Note: the PDK is modified. The flow below ran on ASAP7 with modified .lib files, in which the cells' delays, pin capacitances and power were randomly rescaled. The results are therefore not those of the original ASAP7. The other PDK files (.lef, .gds, wire RC) are unchanged.

<file path="config.mk">
export PLATFORM = asap7
export DESIGN_NAME = hazard_stall_ctrl
export DESIGN_NICKNAME = d
export VERILOG_FILES = /design/src/rtl/hazard_stall_ctrl_pkg.sv /design/src/rtl/hazard_stall_ctrl_md_busy_ctr.sv /design/src/rtl/hazard_stall_ctrl.sv
export SDC_FILE = /design/constraint.sdc
export NUM_CORES = 1
export LEC_CHECK = 0
export BC_NLDM_LIB_FILES = /design/modified/asap7sc7p5t_AO_RVT_FF_nldm_211120.lib /design/modified/asap7sc7p5t_INVBUF_RVT_FF_nldm_220122.lib /design/modified/asap7sc7p5t_OA_RVT_FF_nldm_211120.lib /design/modified/asap7sc7p5t_SIMPLE_RVT_FF_nldm_211120.lib /design/modified/asap7sc7p5t_SEQ_RVT_FF_nldm_220123.lib
export BUFFER_PORTS_ARGS = -buffer_cell BUFx2_ASAP7_75t_R
export CELL_PAD_IN_SITES_DETAIL_PLACEMENT = 1
export CELL_PAD_IN_SITES_GLOBAL_PLACEMENT = 1
export CORE_MARGIN = 1
export CORE_UTILIZATION = 45
export CORNER = BC
export DETAILED_ROUTE_END_ITERATION = 7
export HOLD_SLACK_MARGIN = 2.0
export PLACE_DENSITY_LB_ADDON = 0.1
export SLEW_MARGIN = 20
export SYNTH_ARGS = -nofsm -noshare
export SYNTH_HDL_FRONTEND = slang
export SYNTH_SLANG_ARGS = --single-unit
</file>
<file path="constraint.sdc">
# times in ps, capacitances in fF
create_clock -name clk -period 280 [get_ports clk]
set_clock_uncertainty 10 [all_clocks]
set_input_delay 56 -clock clk [delete_from_list [all_inputs] [get_ports clk]]
set_output_delay 56 -clock clk [all_outputs]
set_load 10 [all_outputs]
</file>
<file path="src/rtl/hazard_stall_ctrl_pkg.sv">
// ----------------------------------------------------------------------------
// hazard_pkg
//   Shared constants and types for the D/E/M/W hazard and stall controller.
//   - Forwarding select codes seen by the datapath muxes.
//   - Tuse / Tnew encodings produced by the D-stage decoder.
//   - Shadow-pipeline entry types: the full E entry and the reduced
//     destination-only entry kept for M and W.
//   - tnew_dec(): saturating "one stage older" step for Tnew.
// ----------------------------------------------------------------------------
package hazard_pkg;

    // Forwarding mux select codes
    localparam logic [1:0] FWD_GRF = 2'd0;
    localparam logic [1:0] FWD_E   = 2'd1;
    localparam logic [1:0] FWD_M   = 2'd2;
    localparam logic [1:0] FWD_W   = 2'd3;

    // Tuse: cycles from D until the operand is consumed; 3 means unused
    localparam logic [1:0] TUSE_NONE = 2'd3;

    // Tnew: cycles after entering E until the result exists
    localparam logic [1:0] TNEW_NONE = 2'd0;
    localparam logic [1:0] TNEW_ALU  = 2'd1;
    localparam logic [1:0] TNEW_LOAD = 2'd2;

    // Shadow entry for the E stage: everything the hazard logic looks at.
    typedef struct packed {
        logic [4:0] dst;
        logic [1:0] tnew;
        logic [4:0] rs;
        logic [4:0] rt;
        logic       is_md;
        logic       md_div;
    } shadow_t;

    // M and W only ever act as producers, so only the destination side
    // of the entry travels past E.
    typedef struct packed {
        logic [4:0] dst;
        logic [1:0] tnew;
    } dest_t;

    localparam shadow_t SHADOW_BUBBLE = '0;
    localparam dest_t   DEST_BUBBLE   = '0;

    // Tnew as seen one stage later; a result that already exists stays at 0.
    function automatic logic [1:0] tnew_dec(input logic [1:0] tnew);
        return (tnew == 2'd0) ? 2'd0 : (tnew - 2'd1);
    endfunction

endpackage

</file>
<file path="src/rtl/hazard_stall_ctrl_md_busy_ctr.sv">
// ----------------------------------------------------------------------------
// md_busy_ctr
//   Occupancy counter for the multi-cycle mult/div unit. When a mult/div
//   instruction sits in E at a clock edge the counter loads its latency;
//   otherwise it counts down to zero. busy is high while the count is nonzero.
// Ports
//   clk       in   rising-edge clock
//   rst_n     in   synchronous active-low reset (clears the count at once)
//   load      in   mult/div instruction present in E this cycle
//   load_div  in   qualifies load: 1 = div latency, 0 = mult latency
//   busy      out  unit occupied
// ----------------------------------------------------------------------------
module md_busy_ctr
    import hazard_pkg::*;
#(
    parameter int MULT_CYC = 5,
    parameter int DIV_CYC  = 10
) (
    input  logic clk,
    input  logic rst_n,
    input  logic load,
    input  logic load_div,
    output logic busy
);

    localparam int MAX_CYC = (DIV_CYC > MULT_CYC) ? DIV_CYC : MULT_CYC;
    localparam int CNT_W   = $clog2(MAX_CYC + 1);

    logic [CNT_W-1:0] cnt_reg;
    logic [CNT_W-1:0] cnt_next;

    always_comb begin
        cnt_next = cnt_reg;
        if (load) begin
            cnt_next = load_div ? CNT_W'(DIV_CYC) : CNT_W'(MULT_CYC);
        end else if (cnt_reg != '0) begin
            cnt_next = cnt_reg - CNT_W'(1);
        end
    end

    always_ff @(posedge clk) begin
        if (!rst_n) begin
            cnt_reg <= '0;
        end else begin
            cnt_reg <= cnt_next;
        end
    end

    assign busy = (cnt_reg != '0);

endmodule

</file>
<file path="src/rtl/hazard_stall_ctrl.sv">
// ----------------------------------------------------------------------------
// hazard_stall_ctrl
//   Control side of the D/E/M/W pipeline registers. A shadow pipeline moves
//   in lockstep with E/M/W and carries each instruction's destination and
//   Tnew; comparing it with the D-stage operand indices and Tuse yields the
//   stall, flush and forwarding decisions in the same cycle (purely
//   combinational from the shadow state and the D inputs). No datapath here.
// Ports
//   clk, rst_n                 clock, synchronous active-low reset
//   d_rs, d_rt                 D-stage source indices
//   d_tuse_rs, d_tuse_rt       cycles until each source is consumed (3 = unused)
//   d_dst, d_tnew              D-stage destination (0 = none) and its Tnew
//   d_md_start, d_md_div       D instruction is mult/div, and which kind
//   d_md_use                   D instruction touches HI/LO
//   flush_req                  redirect/exception, squashes D and E
//   en_pc, en_d                PC and regD write enables
//   flush_d, flush_e           regD / regE clears
//   md_busy                    mult/div unit occupied
//   fwd_rs_d, fwd_rt_d         D-stage forwarding selects
//   fwd_rs_e, fwd_rt_e         E-stage forwarding selects
// ----------------------------------------------------------------------------
module hazard_stall_ctrl
    import hazard_pkg::*;
#(
    parameter int MULT_CYC = 5,
    parameter int DIV_CYC  = 10
) (
    input  logic       clk,
    input  logic       rst_n,
    input  logic [4:0] d_rs,
    input  logic [4:0] d_rt,
    input  logic [1:0] d_tuse_rs,
    input  logic [1:0] d_tuse_rt,
    input  logic [4:0] d_dst,
    input  logic [1:0] d_tnew,
    input  logic       d_md_start,
    input  logic       d_md_div,
    input  logic       d_md_use,
    input  logic       flush_req,
    output logic       en_pc,
    output logic       en_d,
    output logic       flush_d,
    output logic       flush_e,
    output logic       md_busy,
    output logic [1:0] fwd_rs_d,
    output logic [1:0] fwd_rt_d,
    output logic [1:0] fwd_rs_e,
    output logic [1:0] fwd_rt_e
);

    // ------------------------------------------------------------------
    // Shadow pipeline
    // ------------------------------------------------------------------
    shadow_t e_reg, e_next;
    dest_t   m_reg, m_next;
    dest_t   w_reg, w_next;

    always_comb begin
        w_next      = m_reg;
        w_next.tnew = tnew_dec(m_reg.tnew);

        m_next.dst  = e_reg.dst;
        m_next.tnew = tnew_dec(e_reg.tnew);

        e_next = SHADOW_BUBBLE;
        if (!flush_e) begin
            e_next.dst    = d_dst;
            e_next.tnew   = d_tnew;
            e_next.rs     = d_rs;
            e_next.rt     = d_rt;
            e_next.is_md  = d_md_start;
            e_next.md_div = d_md_div;
        end
    end

    always_ff @(posedge clk) begin
        if (!rst_n) begin
            e_reg <= SHADOW_BUBBLE;
            m_reg <= DEST_BUBBLE;
            w_reg <= DEST_BUBBLE;
        end else begin
            e_reg <= e_next;
            m_reg <= m_next;
            w_reg <= w_next;
        end
    end

    // ------------------------------------------------------------------
    // Mult/div occupancy
    // ------------------------------------------------------------------
    md_busy_ctr #(
        .MULT_CYC (MULT_CYC),
        .DIV_CYC  (DIV_CYC)
    ) u_md_busy_ctr (
        .clk      (clk),
        .rst_n    (rst_n),
        .load     (e_reg.is_md),
        .load_div (e_reg.md_div),
        .busy     (md_busy)
    );

    // ------------------------------------------------------------------
    // Per-source hazard and forwarding (index 0 = rs, 1 = rt)
    // ------------------------------------------------------------------
    logic [4:0] src_d     [2];
    logic [1:0] tuse_d    [2];
    logic [4:0] src_e     [2];
    logic       src_stall [2];
    logic [1:0] fwd_d_sel [2];
    logic [1:0] fwd_e_sel [2];

    assign src_d[0]  = d_rs;
    assign src_d[1]  = d_rt;
    assign tuse_d[0] = d_tuse_rs;
    assign tuse_d[1] = d_tuse_rt;
    assign src_e[0]  = e_reg.rs;
    assign src_e[1]  = e_reg.rt;

    genvar gi;
    generate
        for (gi = 0; gi < 2; gi++) begin : g_src
            logic hit_e_d;
            logic hit_m_d;
            logic hit_m_e;
            logic hit_w_e;

            // $0 is hard-wired, so a zero index never matches anything;
            // this also keeps bubbles (dst=0) from ever matching.
            assign hit_e_d = (src_d[gi] != 5'd0) && (e_reg.dst == src_d[gi]);
            assign hit_m_d = (src_d[gi] != 5'd0) && (m_reg.dst == src_d[gi]);
            assign hit_m_e = (src_e[gi] != 5'd0) && (m_reg.dst == src_e[gi]);
            assign hit_w_e = (src_e[gi] != 5'd0) && (w_reg.dst == src_e[gi]);

            // Stall while the producer still needs more cycles than the
            // consumer has left before it reads the operand.
            assign src_stall[gi] = (tuse_d[gi] != TUSE_NONE) &&
                                   ((hit_e_d && (e_reg.tnew > tuse_d[gi])) ||
                                    (hit_m_d && (m_reg.tnew > tuse_d[gi])));

            // The nearest matching stage owns the register: if its result
            // is not ready yet, an older stage's copy is stale and must not
            // be forwarded.
            assign fwd_d_sel[gi] = hit_e_d ? ((e_reg.tnew == 2'd0) ? FWD_E : FWD_GRF) :
                                   hit_m_d ? ((m_reg.tnew == 2'd0) ? FWD_M : FWD_GRF) :
                                             FWD_GRF;

            assign fwd_e_sel[gi] = hit_m_e ? ((m_reg.tnew == 2'd0) ? FWD_M : FWD_GRF) :
                                   hit_w_e ? ((w_reg.tnew == 2'd0) ? FWD_W : FWD_GRF) :
                                             FWD_GRF;
        end
    endgenerate

    assign fwd_rs_d = fwd_d_sel[0];
    assign fwd_rt_d = fwd_d_sel[1];
    assign fwd_rs_e = fwd_e_sel[0];
    assign fwd_rt_e = fwd_e_sel[1];

    // ------------------------------------------------------------------
    // Stall / flush decision
    // ------------------------------------------------------------------
    logic data_stall;
    logic md_stall;
    logic stall;

    assign data_stall = src_stall[0] | src_stall[1];
    // HI/LO accesses wait for a running op and also for one that is only
    // just entering E (the counter has not loaded yet).
    assign md_stall   = d_md_use && (md_busy || e_reg.is_md);
    assign stall      = data_stall | md_stall;

    always_comb begin
        en_pc   = 1'b1;
        en_d    = 1'b1;
        flush_d = 1'b0;
        flush_e = 1'b0;
        if (flush_req) begin
            // Redirect wins: the stalled instruction is being discarded.
            flush_d = 1'b1;
            flush_e = 1'b1;
        end else if (stall) begin
            en_pc   = 1'b0;
            en_d    = 1'b0;
            flush_e = 1'b1;
        end
    end

endmodule

</file>
<file path="asap7_excerpts/config.mk">
# From asap7/config.mk (excerpt)
# A value set with ?= is a default, which the design's own settings replace.
export DONT_USE_CELLS          = *x1p*_ASAP7* *xp*_ASAP7*
export DONT_USE_CELLS          += SDF* ICG*
export IO_PLACER_H             ?= M4
export IO_PLACER_V             ?= M5
export PLACE_DENSITY ?= 0.60
export MIN_ROUTING_LAYER       ?= M2
export MIN_CLK_ROUTING_LAYER   ?= M4
export MAX_ROUTING_LAYER       ?= M7
</file>
<file path="asap7_excerpts/tech.lef">
# From asap7/lef/asap7_tech_1x_201209.lef (excerpt)
LAYER M2
  TYPE ROUTING ;
  DIRECTION HORIZONTAL ;
  WIDTH 0.018 ;
  PITCH 0.045 0.036 ;
END M2
LAYER M3
  TYPE ROUTING ;
  DIRECTION VERTICAL ;
  PITCH 0.036 ;
  WIDTH 0.018 ;
END M3
LAYER M4
  TYPE ROUTING ;
  DIRECTION HORIZONTAL ;
  PITCH 0.048 ;
  WIDTH 0.024 ;
END M4
LAYER M5
  TYPE ROUTING ;
  DIRECTION VERTICAL ;
  PITCH 0.048 ;
  WIDTH 0.024 ;
END M5
LAYER M6
  TYPE ROUTING ;
  DIRECTION HORIZONTAL ;
  PITCH 0.064 ;
  WIDTH 0.032 ;
END M6
LAYER M7
  TYPE ROUTING ;
  DIRECTION VERTICAL ;
  PITCH 0.064 ;
  WIDTH 0.032 ;
  TYPE ROUTING ;
  DIRECTION VERTICAL ;
END M7
# From asap7/lef/asap7sc7p5t_28_R_1x_220121a.lef (excerpt)
SITE asap7sc7p5t
  CLASS CORE ;
  SIZE 0.054 BY 0.270 ;
END asap7sc7p5t
</file>
<file path="asap7_excerpts/setRC.tcl">
# From asap7/setRC.tcl (excerpt)
# kohm/um and fF/um, for estimates until the routed wires are extracted.
set_layer_rc -layer M2 -resistance 4.62311E-02 -capacitance 1.84542E-01
set_layer_rc -layer M3 -resistance 3.63251E-02 -capacitance 1.53955E-01
set_layer_rc -layer M4 -resistance 2.03083E-02 -capacitance 1.89434E-01
set_layer_rc -layer M5 -resistance 1.93005E-02 -capacitance 1.71593E-01
set_layer_rc -layer M6 -resistance 1.18619E-02 -capacitance 1.76146E-01
set_layer_rc -layer M7 -resistance 1.25311E-02 -capacitance 1.47030E-01
set_wire_rc -signal -resistance 3.23151E-02 -capacitance 1.73323E-01
set_wire_rc -clock -resistance 5.13971E-02 -capacitance 1.44549E-01
</file>
<file path="asap7_excerpts/modified/cells.lib">
/* Modified .lib (not the original ASAP7 values) */
/* An excerpt, not the whole library; the values are the modified ones that the flow read. Cells:
   for some kinds of gate, the type with the most total area after synthesis (run 1). Some cells of
   the worst setup path after layout (run 1) are included. Delay tables are given for some arcs of
   that path, cut to the rows and columns near its slews and loads. The other tables are samples,
   cut to their first index points. All files have the units and conditions of the first. Everything
   else is left out. */
/* /design/modified/asap7sc7p5t_AO_RVT_FF_nldm_211120.lib (modified) */
library (asap7sc7p5t_AO_RVT_FF_nldm_211120) {
  delay_model : table_lookup;
  capacitive_load_unit (1,ff);
  leakage_power_unit : "1pW";
  time_unit : "1ps";
  voltage_unit : "1V";
  input_threshold_pct_fall : 50;
  input_threshold_pct_rise : 50;
  nom_voltage : 0.77;
  output_threshold_pct_fall : 50;
  output_threshold_pct_rise : 50;
  slew_lower_threshold_pct_fall : 10;
  slew_lower_threshold_pct_rise : 10;
  slew_upper_threshold_pct_fall : 90;
  slew_upper_threshold_pct_rise : 90;
  lu_table_template (delay_template_7x7_x1) {
    variable_1 : input_net_transition;
    variable_2 : total_output_net_capacitance;
  }
  cell (AO21x1_ASAP7_75t_R) {
    area : 0.08748;
    leakage_power () {
      value : 45.1083;
    }
    pin (Y) {
      direction : output;
      function : "(A1 * A2) + (B)";
      timing () {
        related_pin : "A1";
        timing_sense : positive_unate;
        timing_type : combinational;
        cell_rise (delay_template_7x7_x1) {
          index_1 ("5, 10, 20");
          index_2 ("0.72, 1.44");
          values ( \
            "17.4738, 20.6974", \
            "18.718, 21.9468", \
            "20.778, 24.0659" \
          );
        }
      }
    }
    pin (A1) {
      direction : input;
      capacitance : 0.452606;
    }
    pin (A2) {
      direction : input;
      capacitance : 0.462946;
    }
    pin (B) {
      direction : input;
      capacitance : 0.463158;
    }
  }
}
/* /design/modified/asap7sc7p5t_INVBUF_RVT_FF_nldm_220122.lib (modified) */
library (asap7sc7p5t_INVBUF_RVT_FF_nldm_211120) {
  lu_table_template (delay_template_7x7_x1) {
    variable_1 : input_net_transition;
    variable_2 : total_output_net_capacitance;
  }
  cell (BUFx6f_ASAP7_75t_R) {
    area : 0.1458;
    leakage_power () {
      value : 130.465;
    }
    pin (Y) {
      direction : output;
      function : "A";
      timing () {
        related_pin : "A";
        timing_sense : positive_unate;
        timing_type : combinational;
        cell_fall (delay_template_7x7_x1) {
          index_1 ("5, 10");
          index_2 ("5.76, 11.52");
          values ( \
            "15.9516, 19.2404", \
            "17.9809, 21.294" \
          );
        }
      }
    }
    pin (A) {
      direction : input;
      capacitance : 0.973207;
    }
  }
  cell (INVx1_ASAP7_75t_R) {
    area : 0.04374;
    leakage_power () {
      value : 23.1575;
    }
    pin (Y) {
      direction : output;
      function : "!A";
      timing () {
        related_pin : "A";
        timing_sense : negative_unate;
        timing_type : combinational;
        cell_rise (delay_template_7x7_x1) {
          index_1 ("5, 10");
          index_2 ("0.72, 1.44");
          values ( \
            "5.76583, 7.9582", \
            "7.40664, 9.8251" \
          );
        }
      }
    }
    pin (A) {
      direction : input;
      capacitance : 0.690553;
    }
  }
}
/* /design/modified/asap7sc7p5t_OA_RVT_FF_nldm_211120.lib (modified) */
library (asap7sc7p5t_OA_RVT_FF_nldm_211120) {
  lu_table_template (delay_template_7x7_x1) {
    variable_1 : input_net_transition;
    variable_2 : total_output_net_capacitance;
  }
  cell (OA211x2_ASAP7_75t_R) {
    area : 0.11664;
    leakage_power () {
      value : 58.2311;
    }
    pin (Y) {
      direction : output;
      function : "(A1 * B * C) + (A2 * B * C)";
      timing () {
        related_pin : "A1";
        timing_sense : positive_unate;
        timing_type : combinational;
        cell_rise (delay_template_7x7_x1) {
          index_1 ("5, 10");
          index_2 ("1.44, 2.88, 5.76");
          values ( \
            "18.7782, 21.5762, 26.1974", \
            "20.1553, 22.8605, 27.5039" \
          );
        }
      }
    }
    pin (A1) {
      direction : input;
      capacitance : 0.438344;
    }
    pin (A2) {
      direction : input;
      capacitance : 0.462039;
    }
    pin (B) {
      direction : input;
      capacitance : 0.353984;
    }
    pin (C) {
      direction : input;
      capacitance : 0.362281;
    }
  }
}
/* /design/modified/asap7sc7p5t_SIMPLE_RVT_FF_nldm_211120.lib (modified) */
library (asap7sc7p5t_SIMPLE_RVT_FF_nldm_250407) {
  lu_table_template (delay_template_7x7) {
    variable_1 : input_net_transition;
    variable_2 : total_output_net_capacitance;
  }
  power_lut_template (power_template_7x7) {
    variable_1 : input_transition_time;
    variable_2 : total_output_net_capacitance;
  }
  cell (AND3x2_ASAP7_75t_R) {
    area : 0.10206;
    cell_leakage_power : 79.905;
    leakage_power () {
      value : 79.905;
    }
    pin (Y) {
      direction : output;
      function : "(A * B * C)";
      internal_power () {
        related_pin : "C";
        rise_power (power_template_7x7) {
          index_1 ("5, 10, 20");
          index_2 ("1.44, 2.88");
          values ( \
            "0.414543, 0.422258", \
            "0.407903, 0.415252", \
            "0.400785, 0.407777" \
          );
        }
      }
    }
    pin (A) {
      direction : input;
      capacitance : 0.51676;
    }
    pin (B) {
      direction : input;
      capacitance : 0.483745;
    }
    pin (C) {
      direction : input;
      capacitance : 0.509959;
    }
  }
  cell (AND4x1_ASAP7_75t_R) {
    area : 0.10206;
    pin (Y) {
      direction : output;
      function : "(A * B * C * D)";
      timing () {
        related_pin : "D";
        timing_sense : positive_unate;
        timing_type : combinational;
        cell_rise (delay_template_7x7) {
          index_1 ("5, 10, 20");
          index_2 ("1.44, 2.88");
          values ( \
            "22.9621, 27.5137", \
            "23.5207, 28.0665", \
            "24.498, 29.0404" \
          );
        }
      }
    }
    pin (A) {
      direction : input;
      capacitance : 0.519496;
    }
    pin (B) {
      direction : input;
      capacitance : 0.484949;
    }
    pin (C) {
      direction : input;
      capacitance : 0.483568;
    }
    pin (D) {
      direction : input;
      capacitance : 0.497744;
    }
  }
  cell (MAJx2_ASAP7_75t_R) {
    area : 0.13122;
    cell_leakage_power : 116.497;
    leakage_power () {
      value : 116.497;
    }
    pin (Y) {
      direction : output;
      function : "(A * B) + (A * C) + (B * C)";
      timing () {
        related_pin : "A";
        timing_sense : positive_unate;
        timing_type : combinational;
        cell_rise (delay_template_7x7) {
          index_1 ("5, 10");
          index_2 ("1.44, 2.88");
          values ( \
            "16.5783, 19.1432", \
            "18.0192, 20.5801" \
          );
        }
      }
    }
    pin (A) {
      direction : input;
      capacitance : 0.679892;
    }
    pin (B) {
      direction : input;
      capacitance : 1.28822;
    }
    pin (C) {
      direction : input;
      capacitance : 1.10937;
    }
  }
  cell (NAND3x1_ASAP7_75t_R) {
    area : 0.16038;
    cell_leakage_power : 112.438;
    leakage_power () {
      value : 112.438;
    }
    pin (Y) {
      direction : output;
      function : "(!A) + (!B) + (!C)";
      timing () {
        related_pin : "B";
        timing_sense : negative_unate;
        timing_type : combinational;
        cell_fall (delay_template_7x7) {
          index_1 ("10, 20");
          index_2 ("0.72, 1.44");
          values ( \
            "9.16679, 11.1691", \
            "10.6425, 12.964" \
          );
        }
      }
    }
    pin (A) {
      direction : input;
      capacitance : 1.50592;
    }
    pin (B) {
      direction : input;
      capacitance : 1.46488;
    }
    pin (C) {
      direction : input;
      capacitance : 1.41341;
    }
  }
  cell (NOR2x1_ASAP7_75t_R) {
    area : 0.08748;
    cell_leakage_power : 24.3126;
    leakage_power () {
      value : 24.3126;
    }
    pin (Y) {
      direction : output;
      function : "(!A * !B)";
      timing () {
        related_pin : "A";
        timing_sense : negative_unate;
        timing_type : combinational;
        cell_rise (delay_template_7x7) {
          index_1 ("5, 10");
          index_2 ("0.72, 1.44, 2.88");
          values ( \
            "6.0407, 7.72253, 11.012", \
            "7.12574, 8.86125, 12.1671" \
          );
        }
      }
    }
    pin (A) {
      direction : input;
      capacitance : 0.806186;
    }
    pin (B) {
      direction : input;
      capacitance : 0.817101;
    }
  }
  cell (OR2x2_ASAP7_75t_R) {
    area : 0.08748;
    pin (Y) {
      direction : output;
      function : "(A) + (B)";
      timing () {
        related_pin : "B";
        timing_sense : positive_unate;
        timing_type : combinational;
        cell_fall (delay_template_7x7) {
          index_1 ("5, 10, 20");
          index_2 ("1.44, 2.88, 5.76");
          values ( \
            "12.331, 14.1909, 17.3083", \
            "13.4639, 15.3271, 18.4428", \
            "15.7661, 17.6189, 20.7418" \
          );
        }
      }
    }
    pin (A) {
      direction : input;
      capacitance : 0.424848;
    }
    pin (B) {
      direction : input;
      capacitance : 0.423311;
    }
  }
  cell (OR3x1_ASAP7_75t_R) {
    area : 0.08748;
    cell_leakage_power : 58.9734;
    leakage_power () {
      value : 58.9734;
    }
    pin (Y) {
      direction : output;
      function : "(A) + (B) + (C)";
    }
    pin (A) {
      direction : input;
      capacitance : 0.483734;
    }
    pin (B) {
      direction : input;
      capacitance : 0.453758;
    }
    pin (C) {
      direction : input;
      capacitance : 0.478238;
    }
  }
  cell (XOR2x2_ASAP7_75t_R) {
    area : 0.16038;
    cell_leakage_power : 171.915;
    leakage_power () {
      value : 171.915;
    }
    pin (Y) {
      direction : output;
      function : "(A * !B) + (!A * B)";
      timing () {
        related_pin : "A";
        timing_sense : non_unate;
        timing_type : combinational;
        cell_rise (delay_template_7x7) {
          index_1 ("20, 40, 80");
          index_2 ("1.44, 2.88, 5.76");
          values ( \
            "33.6167, 36.8292, 42.2869", \
            "38.2941, 41.4812, 46.9249", \
            "45.1548, 48.3506, 53.7949" \
          );
        }
      }
      internal_power () {
        related_pin : "B";
        rise_power (power_template_7x7) {
          index_1 ("5, 10");
          index_2 ("1.44, 2.88, 5.76");
          values ( \
            "1.15518, 1.16724, 1.18715", \
            "1.14424, 1.15874, 1.17449" \
          );
        }
      }
    }
    pin (A) {
      direction : input;
      capacitance : 0.816577;
    }
    pin (B) {
      direction : input;
      capacitance : 0.887027;
    }
  }
}
/* /design/modified/asap7sc7p5t_SEQ_RVT_FF_nldm_220123.lib (modified) */
library (asap7sc7p5t_SEQ_RVT_FF_nldm_220123) {
  lu_table_template (delay_template_7x7) {
    variable_1 : input_net_transition;
    variable_2 : total_output_net_capacitance;
  }
  power_lut_template (passive_power_template_7x1) {
    variable_1 : input_transition_time;
  }
  cell (DFFHQNx1_ASAP7_75t_R) {
    area : 0.2916;
    leakage_power () {
      value : 90.4188;
    }
    pin (QN) {
      direction : output;
      function : "IQN";
    }
    pin (CLK) {
      direction : input;
      capacitance : 0.454149;
      internal_power () {
        when : "(!D * !QN)";
        fall_power (passive_power_template_7x1) {
          index_1 ("5, 10, 20");
          values ( \
            "0.620447, 0.615439, 0.610982" \
          );
        }
      }
    }
    pin (D) {
      direction : input;
      capacitance : 0.540574;
    }
    ff (IQN,IQNN) {
      clocked_on : "CLK";
      next_state : "!D";
    }
  }
  cell (DFFHQNx2_ASAP7_75t_R) {
    area : 0.30618;
    pin (QN) {
      direction : output;
      function : "IQN";
      timing () {
        related_pin : "CLK";
        timing_sense : non_unate;
        timing_type : rising_edge;
        cell_fall (delay_template_7x7) {
          index_1 ("20, 40");
          index_2 ("2.88, 5.76, 11.52");
          values ( \
            "63.7175, 72.3281, 85.2523", \
            "68.934, 77.5393, 90.4614" \
          );
        }
      }
    }
    pin (CLK) {
      direction : input;
      capacitance : 0.454104;
    }
    pin (D) {
      direction : input;
      capacitance : 0.540751;
    }
    ff (IQN,IQNN) {
      clocked_on : "CLK";
      next_state : "!D";
    }
  }
}
</file>
(results with the modified .lib)
Word level (Yosys, flattened, before mapping). Index checks and enable logic that the tools add are counted.

Add/subtract/negate cells: 3. Shifts and indexed selects: 0. Bitwise gates (word level): 3. Div/mod/pow operators: 0. Multipliers: 0. Mux-type cells: 19. Eq/ne operators: 10. Reductions and logical operators: 30. $lt $le $gt $ge: 4.

Operators by type and width (number): $eq 5x5->1 (8); $mux 2 (10); $reduce_bool 5->1 (4); $logic_and 1x1->1 (15); $mux 4 (3); $gt 2x2->1 (4); $logic_not 2->1 (3); $mux 1 (6); $reduce_or 2->1 (3); $ne 2x2->1 const B (2); $reduce_bool 4->1 (1); $sub 2x1->2 const B (2); $sub 4x1->4 const B (1); $logic_or 1x1->1 (3); $or 1x1->1 (2); $reduce_bool 2->1 (1); $not 1->1 (1).

Memories: 0. Bits in read-only memories: 0. Flip-flop bits (word level): 37. Word-level logic and storage cells: 80. Bits in writable memories: 0. Latch bits: 0.

Logic depth before layout (Yosys ltp). Gate-level depths: netlist (run 1).

Depth in word-level cells: 10. Mapped depth: 8. Gate-level depth less buffers: 5.

Modules after synthesis. Synthesis (run 1) repeated with hierarchy kept, for this count alone.

Cell total of the unflattened synthesis: 215. Area, all modules: 30.181 um^2.

By module, submodules not included: hazard_stall_ctrl (instances 1, area an instance 26.798 um^2, seq. area each 9.623 um^2, cells an instance 191); md_busy_ctr (instances 1, area an instance 3.383 um^2, seq. area each 1.166 um^2, cells an instance 24).

Least setup slack after synthesis (run 1). Ideal clock, no wire load.

Path kind: register to output. Start point: register m_reg[3] (netlist name). End point: output en_pc. Data required time: 214.0 ps. Buffers on the path: 3. Arrival: 225.0 ps. Stages on the path, launching flop included: 9. Path slack: -11.0 ps. Cell sequence: DFFHQNx1 > BUFx6f > XOR2x2 > AND4x1 > NAND3x1 > AND5x2 > OR2x2 > BUFx2 > BUFx2.

Word-level cells in the longest chain between the ends: 9. Elaborated cells on any way between the ends: 14. Classes of those cells: 2 x eq/ne; 2 x mux; 2 x bitwise; 8 x reduce/logical.

Ends and longest elaborated chain: from (decl) (RTL line hazard_stall_ctrl.sv:55) `dest_t m_reg, m_next;`; from (signal assigned) (RTL line hazard_stall_ctrl.sv:83) `m_reg <= m_next;`; $eq 5x5->1 (RTL line hazard_stall_ctrl.sv:130) `assign hit_m_d = (src_d[gi] != 5'd0) && (m_reg.dst == src_d[gi]);`; $logic_and 1x1->1 (RTL line hazard_stall_ctrl.sv:130); $logic_and 1x1->1 (RTL line hazard_stall_ctrl.sv:138) `(hit_m_d && (m_reg.tnew > tuse_d[gi])));`; $logic_or 1x1->1 (RTL line hazard_stall_ctrl.sv:137) `((hit_e_d && (e_reg.tnew > tuse_d[gi])) ||`; $logic_and 1x1->1 (RTL line hazard_stall_ctrl.sv:136) `assign src_stall[gi] = (tuse_d[gi] != TUSE_NONE) &&`; $or 1x1->1 * (RTL line hazard_stall_ctrl.sv:165) `assign data_stall = src_stall[0] | src_stall[1];`; $or 1x1->1 * (RTL line hazard_stall_ctrl.sv:169) `assign stall = data_stall | md_stall;`; $mux 1 * (2 in a row); to (decl) (RTL line hazard_stall_ctrl.sv:40) `output logic en_pc,`.

Mark *: on every way between the ends. The rest lies on a longest branch, timed or not.

Worst setup path after layout (run 1).
Start point: register m_reg[3] (netlist name). End point: output en_pc.

Word-level cells in the longest chain between the ends: 9. Elaborated cells on any way between the ends: 14. Classes of those cells: 2 x eq/ne; 2 x mux; 2 x bitwise; 8 x reduce/logical.

Ends and longest elaborated chain: $eq 5x5->1 (RTL line hazard_stall_ctrl.sv:130); $logic_and 1x1->1 (RTL line hazard_stall_ctrl.sv:130); $logic_and 1x1->1 (RTL line hazard_stall_ctrl.sv:138); $logic_or 1x1->1 (RTL line hazard_stall_ctrl.sv:137); $logic_and 1x1->1 (RTL line hazard_stall_ctrl.sv:136); $or 1x1->1 * (RTL line hazard_stall_ctrl.sv:165); $or 1x1->1 * (RTL line hazard_stall_ctrl.sv:169); $mux 1 * (RTL line hazard_stall_ctrl.sv:180) `end else if (stall) begin`; $mux 1 * (RTL line hazard_stall_ctrl.sv:176) `if (flush_req) begin`.

Marks and branches as above.

The excerpt's cells in the synthesized netlist (run 1).
Cells by type: DFFHQNx1 (number 37, total area 10.789 um^2); XOR2x2 (number 29, total area 4.651 um^2); AND3x2 (number 21, total area 2.143 um^2); INVx1 (number 29, total area 1.268 um^2); BUFx6f (number 6, total area 0.875 um^2); AND4x1 (number 8, total area 0.816 um^2); NAND3x1 (number 4, total area 0.642 um^2); MAJx2 (number 4, total area 0.525 um^2); AO21x1 (number 5, total area 0.437 um^2); NOR2x1 (number 4, total area 0.350 um^2); OA211x2 (number 3, total area 0.350 um^2); OR3x1 (number 3, total area 0.262 um^2); OR2x2 (number 2, total area 0.175 um^2); types not in the excerpt (14) (number 65, total area 6.838 um^2); all cells (number 220, total area 30.122 um^2).

Cell delays on the worst setup path of the routed design (run 1). With extracted wires. A load is pins plus wire; the timer also models wire resistance, so a delay can differ from the table's value at that load.

Path kind: register to output. Clock arrival at the launching flip-flop: 43.4 ps.

Arc by arc: DFFHQNx2 (timing arc CLK -> QN, transitions rise -> fall, input wire delay 0.0 ps, slew at the input 27.4 ps, fanout 5, output load 5.57 fF, cell delay 73.4 ps); XOR2x2 (timing arc A -> Y, transitions fall -> rise, input wire delay 0.3 ps, slew at the input 37.9 ps, fanout 1, output load 0.60 fF, cell delay 35.9 ps); AND4x1 (timing arc D -> Y, transitions rise -> rise, input wire delay 0.0 ps, slew at the input 8.3 ps, fanout 2, output load 2.29 fF, cell delay 25.9 ps); NAND3x1 (timing arc B -> Y, transitions rise -> fall, input wire delay 0.3 ps, slew at the input 18.8 ps, fanout 1, output load 0.92 fF, cell delay 11.1 ps); AND5x2 (timing arc A -> Y, transitions fall -> fall, input wire delay 0.1 ps, slew at the input 13.3 ps, fanout 4, output load 4.49 fF, cell delay 20.0 ps); OR2x2 (timing arc B -> Y, transitions fall -> fall, input wire delay 0.6 ps, slew at the input 15.2 ps, fanout 2, output load 2.24 fF, cell delay 15.6 ps); BUFx6f (timing arc A -> Y, transitions fall -> fall, input wire delay 0.1 ps, slew at the input 7.8 ps, fanout 1, output load 10.27 fF, cell delay 19.0 ps).

Arrival: 247.0 ps. Data required time: 214.0 ps. Path slack: -33.0 ps.

(results with the modified .lib)
==> results.toml, run 1 <==
[drt]
wl_m2_um = 204
drt_iter0_drc = 50
firstDrtPassIters = 3
ant_nets = 0
route.m4.wl_um = 29
detail_route.wl_per_cell_um = 1.65
wl_um = 537
vias = 1882
dr.max_layer_used = "M5"
vias_per_cell = 5.79
drc = 0
wl_m3_um = 278

[flow_run]
drv_cap = 0

[sta]
post-route-period-util_pct = 112
slew_viol_final = 0
finalWorstSetupSlack_ps = -33.0
finalHoldViolations = 0
tns_ps = -224
setup_viol = 11
tightest_slew_ps = 50.0
fmaxAchievable_mhz = 3190
max_slew_margin_pct = 84.4
rsz0062_at_grt = "true"
min_period_ps = 313

[critical_path]
cp.arrival_ps = 247
cp-end-kind = "primary output"
ff2ff_setup_slack_ps = 38
crit_path_cell_trace = "XOR2x2, AND4x1, NAND3x1, AND5x2, OR2x2, BUFx6f"
crit_type = "flip-flop to primary output"
cpPeakStageDelay_ps = 73
slowest_stage = "DFFHQNx2"
cpLargestDelayFamily = "flip-flops"
rr_endpoint = "e_reg[10]$_SDFF_PP0_"
r2r_start = "m_reg[6]$_SDFF_PN0_"
r2r.worst_path.cells = 6
startpoint_type = "flip-flop"
path_max_fanout = 5
crit_required_ps = 214
path_buf_inv = 1

[clocking]
cts.sinks = 37
h-tree-depth = 2
clk_latency_ps = 44
cts_tree = "built"
cts_inserted_buffers = 5
clkTransAtPathRegs_ps = 29
ctsLongestPathBuffers = 2
root_buffer = "BUFx2"

[pwr]
p_leak_nw = 20.2
vdd_drop_max_mv = 1.89
p_per_area_nw_per_um2 = 12600
total_power_w = 0.000454

[global_route]
grt_pass1_vias = 1916
grt_max_degree = 20
grt_pass1_wl_um = 865
grt_overflow_total = 0
track_usage_pct = 6.88

[die]
die_h_um = 10.2
die_w_um = 10.2
die_area_um2 = 104
core_um2 = 66.0
io_pins = 40
start_util_pct = 45.6
num_rows = 30

[cells_and_area]
drive_gt1_share_pct = 59.2
antenna_cells = 0
layout_commonest_cell = "BUFx2"
largest_register_ffs = 19
num-nets-final = 291
layout.cells.most_common_list = "BUFx2 (35), DFFHQNx1 (34), XOR2x2 (29), INVx1 (29), AND3x2 (21)"
area_growth_pct = 19.9

[synth]
synthesis.nets = 247
ys_seq_area_share_pct = 35.8
netlist_area_um2 = 30.1
synth_top_cell_by_area = "DFFHQNx1"
ys_seq_elements = 37
yosysUniqueCellTypes = 27
synth_top_area_share_pct = 35.8
syn_avg_cell_area_um2 = 0.137
ys.warnings.count = 1
syn_inst = 220
synthTopCellsByArea = "DFFHQNx1 (36%), XOR2x2 (15%), AND3x2 (7.1%), XNOR2x2 (5.3%), AND2x2 (4.9%)"

[placed_design]
io_buffers = 39
finalWeightedCongestion = 0.537
place_hpwl_um = 422

[status]
status = "finished, violations left"
violations = "setup timing"

[worst_hold_path]
worstHoldStart = "d_tnew[1]"
hold_class = "input port to flip-flop"
hold_end = "e_reg[13]$_SDFF_PP0_"
whs_path_depth = 2
==> synthesized netlist by cell type <==
| cell | instances |
|---|---|
| BUFx6f | 6 |
| NAND3x1 | 4 |
| AND5x2 | 1 |
| OAI21x1 | 1 |
| MAJx2 | 4 |
| OR3x1 | 3 |
| XNOR2x2 | 10 |
| BUFx3 | 1 |
| AND2x2 | 17 |
| NAND2x2 | 1 |
| OR4x1 | 2 |
| XOR2x1 | 1 |
| AND4x1 | 8 |
| BUFx4f | 1 |
| BUFx2 | 9 |
| DFFHQNx1 | 37 |
| NAND2x1 | 3 |
| OR2x2 | 2 |
| AND3x1 | 14 |
| OA211x2 | 3 |
| XOR2x2 | 29 |
| INVx1 | 29 |
| NOR2x1 | 4 |
| AO21x1 | 5 |
| AND3x2 | 21 |
| OR5x1 | 2 |
| AND5x1 | 2 |
==> power breakdown <==
part / total [W] / leakage, nW / switching (W) / internal (W)
registers: 0.000192 / 3.71 / 0.00000951 / 0.000182
clock network: 0.0000866 / 0.193 / 0.0000602 / 0.0000263
logic: 0.000176 / 16.3 / 0.0000925 / 0.0000834
==> worst max path at each step <==
stage / slack (ps) / startpoint / end / depth (start not counted)
2_1_floorplan: -4 / m_reg[3]$_SDFF_PN0_ / en_pc / 8
3_3_place_gp: 4 / d_rs[1] / en_pc / 7
3_5_place_dp: 3 / d_rs[1] / en_pc / 7
4_1_cts: -35 / m_reg[4]$_SDFF_PN0_ / en_pc / 6
5_1_grt: -41 / m_reg[3]$_SDFF_PN0_ / en_pc / 6
6_report: -33 / m_reg[3]$_SDFF_PN0_ / en_pc / 6
==> final cells by class <==
class / count / area (µm²)
Clock buffer: 6 / 0.467
Clock inverter: 2 / 0.117
Fill cell: 446 / 29.9
Inverter: 29 / 1.27
Multi-Input combinational cell: 137 / 16.7
Sequential cell: 37 / 10.8
Tap cell: 60 / 1.75
Timing Repair Buffer: 54 / 5.04
==> routing by layer <==
| layer | track usage, % | vias to the layer above |
|---|---|---|
| M4 | 2.74 | 23 |
| M5 | 2.64 | 0 |
| M6 | 0 | 0 |
| M7 | 0 | - |
| M2 | 13.4 | 1002 |
| M1 | - | 792 |
| M3 | 14.6 | 65 |
==> through the flow <==
step	instance area (µm²)	util [%]	hold slack [ps]	std cells	worst slack (ps)
finish	36.1	54.7	4.95	325	-33.0
global route	36.1	54.7	2.00	325	-41.4
CTS	35.4	53.6	4.14	319	-34.6
detailed placement	33.5	50.8	47.5	308	2.74
global placement	33.5	50.8	46.9	308	3.79
floorplan	30.2	-	42.5	220	-3.53
==> kinds of logic (layout without fill, tap and decap cells) <==
kind of cell               count (synthesis)  in the layout  synth area share [%]
xor gates and xnor gates                  40             40                  21.3
and+or+nand+nor                           84             84                  28.1
DFF                                       37             37                  35.8
adders and majority gates                  4              4                  1.74
AOI/OAI and AO/OA                          9              9                  3.00
buffers and inverters                     46             91                  9.97
==> repair_timing <==
| action | 4_1_cts | 5_1_grt |
|---|---|---|
| hold buffers | 0 | 2 |
| pin swaps | 15 | 9 |
| setup buffers | 3 | 4 |
| hold endpoints to repair | 0 | 2 |
| gates resized for setup | 39 | 2 |
| setup endpoints to repair | 11 | 11 |
No activity file was read; power rests on OpenSTA's default activity.
==> run 2, diff against run 1 <==
Settings changed: CTS_CLUSTER_SIZE from default to 30, PLACE_DENSITY from default to 0.89, PLACE_DENSITY_LB_ADDON 0.1 to default.
(results with the modified .lib)
==> results.toml, run 2 (synthesized netlist as in run 1, its figures left out) <==
[worst_hold_path]
whs_path_depth = 2
hold_end = "e_reg[12]$_SDFF_PP0_"
hold_class = "input port to flip-flop"
worstHoldStart = "d_tnew[0]"

[pwr]
total_power_w = 0.000479
p_comb_share_pct = 36.2
power.internal_w = 0.000308
power.net_switching_w = 0.000171
p_per_area_nw_per_um2 = 13000
pwr-share-clk_pct = 23.5
p_sw_share_pct = 35.6
pwr-share-seq_pct = 40.3
vdd_drop_max_mv = 2.65
p_leak_nw = 20.7

[critical_path]
cp.arrival_ps = 252
r2r_start = "m_reg[3]$_SDFF_PN0_"
rr_endpoint = "e_reg[5]$_SDFF_PP0_"
slowest_stage = "DFFHQNx2"
crit_path_cell_trace = "XOR2x2, AND4x1, NAND3x1, AND5x2, OR2x2, BUFx6f"
cpLargestDelayFamily = "flip-flops"
startpoint_type = "flip-flop"
path_max_fanout = 5
crit_type = "flip-flop to primary output"
ff2ff_setup_slack_ps = 33
path_buf_inv = 1
r2r.worst_path.cells = 6
cp.depth = 6
cpPeakStageDelay_ps = 75
cp-end-kind = "primary output"
crit_required_ps = 214

[die]
die_w_um = 10.2
core_um2 = 66.0
die_h_um = 10.2
start_util_pct = 45.6
io_pins = 40
num_rows = 30
die_area_um2 = 104

[cells_and_area]
num-nets-final = 293
multiInputGateArea_um2 = 17.0
largest_register_ffs = 19
antenna_cells = 0
layout.cells.most_common_list = "BUFx2 (39), DFFHQNx1 (33), XOR2x2 (29), INVx1 (29), AND3x2 (20)"
seq_area_um2 = 10.8
area_growth_pct = 22.4
post-route-util_pct = 55.8
drive_gt1_share_pct = 60.7
layout_commonest_cell = "BUFx2"
fill_cells = 453

[sta]
rsz0062_at_grt = "true"
slew_viol_final = 0
worst_hold_slack_ps = 3.81
finalHoldViolations = 0
tns_ps = -247
max_slew_margin_pct = 83.1
tightest_slew_ps = 53.9
post-route-period-util_pct = 113
fmaxAchievable_mhz = 3150
finalWorstSetupSlack_ps = -37.7
min_period_ps = 318
setup_viol = 11

[placed_design]
dpl_worst_slack_ps = 6.51
io_buffers = 39
place_hpwl_um = 434
finalWeightedCongestion = 0.542

[global_route]
grt_pass1_wl_um = 929
grt_use_m2_pct = 13.5
use_m4_pct = 3.02
grt_use_m3_pct = 16.2
grt_pass1_vias = 2054
grt_most_used_layer = "M3"
track_usage_pct = 7.31
grt_max_degree = 20
grt_overflow_total = 0

[clocking]
ctsLongestPathBuffers = 2
root_buffer = "BUFx2"
cts_tree = "built"
clkTransAtPathRegs_ps = 31
cts.sinks = 37
h-tree-depth = 2
clk_latency_ps = 46
cts_inserted_buffers = 5

[drt]
vias_per_cell = 6.00
wl_um = 631
wl_m2_um = 230
vias = 1963
route.m4.wl_um = 41
drc = 0
wl_m3_um = 337
firstDrtPassIters = 2
ant_nets = 0
detail_route.wl_per_cell_um = 1.93
drt_iter0_drc = 76

[status]
status = "finished, violations left"
violations = "setup timing"

[flow_run]
drv_cap = 0
[run 2: worst max path at each step]
stage                                    from           to
after floorplan           m_reg[3]$_SDFF_PN0_        en_pc
after global placement                d_rs[0]         en_d
after detailed placement              d_rs[0]         en_d
after CTS                 m_reg[6]$_SDFF_PN0_         en_d
after global routing      m_reg[6]$_SDFF_PN0_  fwd_rs_e[1]
final                     m_reg[3]$_SDFF_PN0_        en_pc
[run 2: stage by stage]
step           cells  instance area, µm²
2_1_floorplan    220                30.2
3_3_place_gp     306                33.4
3_5_place_dp     306                33.4
4_1_cts          317                36.0
5_1_grt          327                36.9
6_report         327                36.9
[run 2: area by class of cell]
| cell class | instances | share of cell area [%] |
|---|---|---|
| multi-input cells | 137 | 46.2 |
| repair buffers | 56 | 13.8 |
| clock inverters | 2 | 0.435 |
| flip-flops and latches | 37 | 29.4 |
| inverters | 29 | 3.44 |
| clock buffers | 6 | 1.86 |
| well taps | 60 | 4.75 |
[run 2: power groups by stage]
| stage | sequential [W] | combinational, W | clock [W] |
|---|---|---|---|
| 6_report | 0.000193 | 0.000173 | 0.000112 |
| 3_5_place_dp | 0.000200 | 0.000153 | 0 |
| 5_1_grt | 0.000194 | 0.000180 | 0.000119 |
| 2_1_floorplan | 0.000197 | 0.000135 | 0 |
| 3_3_place_gp | 0.000200 | 0.000151 | 0 |
| 4_1_cts | 0.000193 | 0.000169 | 0.000112 |
[run 2: per-layer routing]
layer | vias up | part of all wire [%]
M1 | 796 | -
M2 | 1059 | 36
M3 | 84 | 53
M4 | 24 | 6.5
M5 | 0 | 3.5
M6 | 0 | 0
M7 | - | 0
[run 2: timing repair]
item,CTS,global route
resized for setup,45,0
setup endpoints to repair,11,11
setup buffers,3,4
pin swaps,21,4
hold endpoints to repair,0,6
hold buffers,0,6
==> run 3, diff against run 2 <==
Settings changed: ABC_AREA from default to 1, CELL_PAD_IN_SITES_DETAIL_PLACEMENT 1 to default, CELL_PAD_IN_SITES_GLOBAL_PLACEMENT 1 to default, CORE_MARGIN 1 to default, CORE_UTILIZATION 45 to 55, PLACE_DENSITY 0.89 to 0.86.
(results with the modified .lib)
==> results.toml, run 3 <==
[die]
core_um2 = 63.4
io_pins = 40
start_util_pct = 57.8
die_w_um = 10.2
die_area_um2 = 103
num_rows = 29
die_h_um = 10.2

[drt]
vias = 2308
drt_iter0_drc = 26
ant_nets = 0
detail_route.wl_per_cell_um = 1.58
wl_um = 605
vias_per_cell = 6.03
firstDrtPassIters = 3
drc = 0

[synth]
synth.most_common_cell = "NOR2x1"
synth_top_cell_by_area = "DFFHQNx1"
synth_top_area_share_pct = 29.4
async_reset_ff_share_pct = 0
ys_seq_elements = 37
ys.flop_type = "DFFHQNx1"
syn_inst = 270
synthesis.nets = 297
synthTopCellsByArea = "DFFHQNx1 (29%), NOR3x2 (15%), NOR2x1 (15%), XOR2x2 (9.2%), INVx1 (4.4%)"
ys_seq_area_share_pct = 29.4
ys.warnings.count = 1
yosysUniqueCellTypes = 33
netlist_area_um2 = 36.6
syn_avg_cell_area_um2 = 0.136
synthTopCellsByCount = "NOR2x1 (63), DFFHQNx1 (37), INVx1 (37)"

[placed_design]
io_buffers = 39
place_inst = 358
finalWeightedCongestion = 0.503
place_hpwl_um = 488
placed_area_um2 = 40.3

[clocking]
cts.sinks = 37
cts_inserted_buffers = 5
cts_tree = "built"
h-tree-depth = 2
ctsLongestPathBuffers = 2
clkTransAtPathRegs_ps = 25
ctsHoldBuffers = 0
root_buffer = "BUFx2"
clk_latency_ps = 44

[cells_and_area]
largest_register_ffs = 19
post-route-util_pct = 69.0
layout.cells.most_common_list = "NOR2x1 (60), DFFHQNx1 (36), INVx1 (34)"
num-nets-final = 353
antenna_cells = 0
layout_commonest_cell = "NOR2x1"
fin_cells = 383
final_area_um2 = 43.8
multiInputGateArea_um2 = 22.6
area_growth_pct = 19.5
seq_area_um2 = 10.8
fill_cells = 288
drive_gt1_share_pct = 46.5

[critical_path]
cpPeakStageDelay_ps = 67
cp-startpoint = "m_reg[4]$_SDFF_PN0_"
cp-end-kind = "primary output"
rr_endpoint = "e_reg[5]$_SDFF_PP0_"
cp.arrival_ps = 232
path_max_fanout = 3
ff2ff_setup_slack_ps = 30
slowest_stage = "DFFHQNx2"
startpoint_type = "flip-flop"
crit_path_cell_trace = "XOR2x2, NAND3x1, NOR3x1, OR4x2, NAND2x2, BUFx6f"
crit_type = "flip-flop to primary output"
r2r.worst_path.cells = 11
crit_required_ps = 214
r2r_start = "e_reg[14]$_SDFF_PP0_"

[status]
violations = "setup timing"
status = "finished, violations left"

[worst_hold_path]
whs_path_depth = 3
hold_end = "e_reg[16]$_SDFF_PP0_"
worstHoldStart = "d_dst[2]"
hold_class = "input port to flip-flop"

[global_route]
track_usage_pct = 7.94
grt_pass1_wl_um = 1030
grt_pass1_vias = 2403
grt_max_degree = 20
grt_overflow_total = 0

[sta]
tightest_slew_ps = 79.5
fmaxAchievable_mhz = 3350
worst_hold_slack_ps = 15.9
finalHoldViolations = 0
setup_viol = 11
min_period_ps = 298
finalWorstSetupSlack_ps = -18.4
rsz0062_at_grt = "true"
slew_viol_final = 0
post-route-period-util_pct = 107
max_slew_margin_pct = 75.2

[pwr]
total_power_w = 0.000604
vdd_drop_max_mv = 2.98
p_leak_nw = 18.8
p_per_area_nw_per_um2 = 13800

[flow_run]
drv_cap = 0
## run 3: logic make-up (layout without fill, tap and decap cells)
kind of cell,Yosys count,count (layout),share of synthesized area [%]
compound gates,18,18,5.73
flops,37,37,29.4
fa+ha+maj,4,4,1.43
buf+inv,58,113,9.99
xor+xnor,24,24,10.5
simple gates,129,129,42.9
## run 3: worst max path at each step
stage | end | slack [ps]
after floorplan | en_pc | 3
after global placement | en_d | 10
after detailed placement | en_pc | 10
after CTS | en_pc | -20
after global routing | en_pc | -27
final | en_pc | -18
## run 3: cell type report
| class | count | area share (%) |
|---|---|---|
| timing repair buffer | 66 | 14.7 |
| tap | 58 | 3.86 |
| sequential | 37 | 24.7 |
| multi-input combinational | 175 | 51.5 |
| clock buffer | 5 | 0.833 |
| clock inverter | 1 | 0.133 |
| inverter | 41 | 4.33 |
## run 3: repair_timing
item,4_1_cts,5_1_grt
resized for setup,37,6
pin swaps,15,13
endpoints found under the setup margin,11,11
setup buffers,12,7
## run 3: routing by layer
metal | routed length [µm] | vias to the layer above | global-route usage [%]
M1 | - | 935 | -
M2 | 204 | 1236 | 15.6
M3 | 315 | 109 | 16.7
M4 | 52 | 28 | 2.86
M5 | 32 | 0 | 3.53
M6 | 0 | 0 | 0
M7 | 0 | - | 0
## run 3: through the flow
stage	setup WS [ps]	TNS, ps
2_1_floorplan	3.43	0
3_3_place_gp	10.4	0
3_5_place_dp	10.3	0
4_1_cts	-20.0	-123
5_1_grt	-26.5	-216
6_report	-18.4	-124
## run 3: worst max-delay path: cells and delay by family, from the launching register on
| kind | cells | cell delay [ps] |
|---|---|---|
| buffers and inverters | 1 | 22 |
| AND/OR/NAND/NOR | 4 | 66 |
| flip-flops | 1 | 67 |
| XOR/XNOR | 1 | 32 |
## run 3: power breakdown
| group | total, W | leakage [nW] | switching, W | internal [W] |
|---|---|---|---|---|
| clock network | 0.0000741 | 0.132 | 0.0000550 | 0.0000192 |
| registers | 0.000214 | 3.66 | 0.0000168 | 0.000197 |
| logic | 0.000317 | 15.0 | 0.000194 | 0.000122 |
| total | 0.000604 | 18.8 | 0.000266 | 0.000338 |
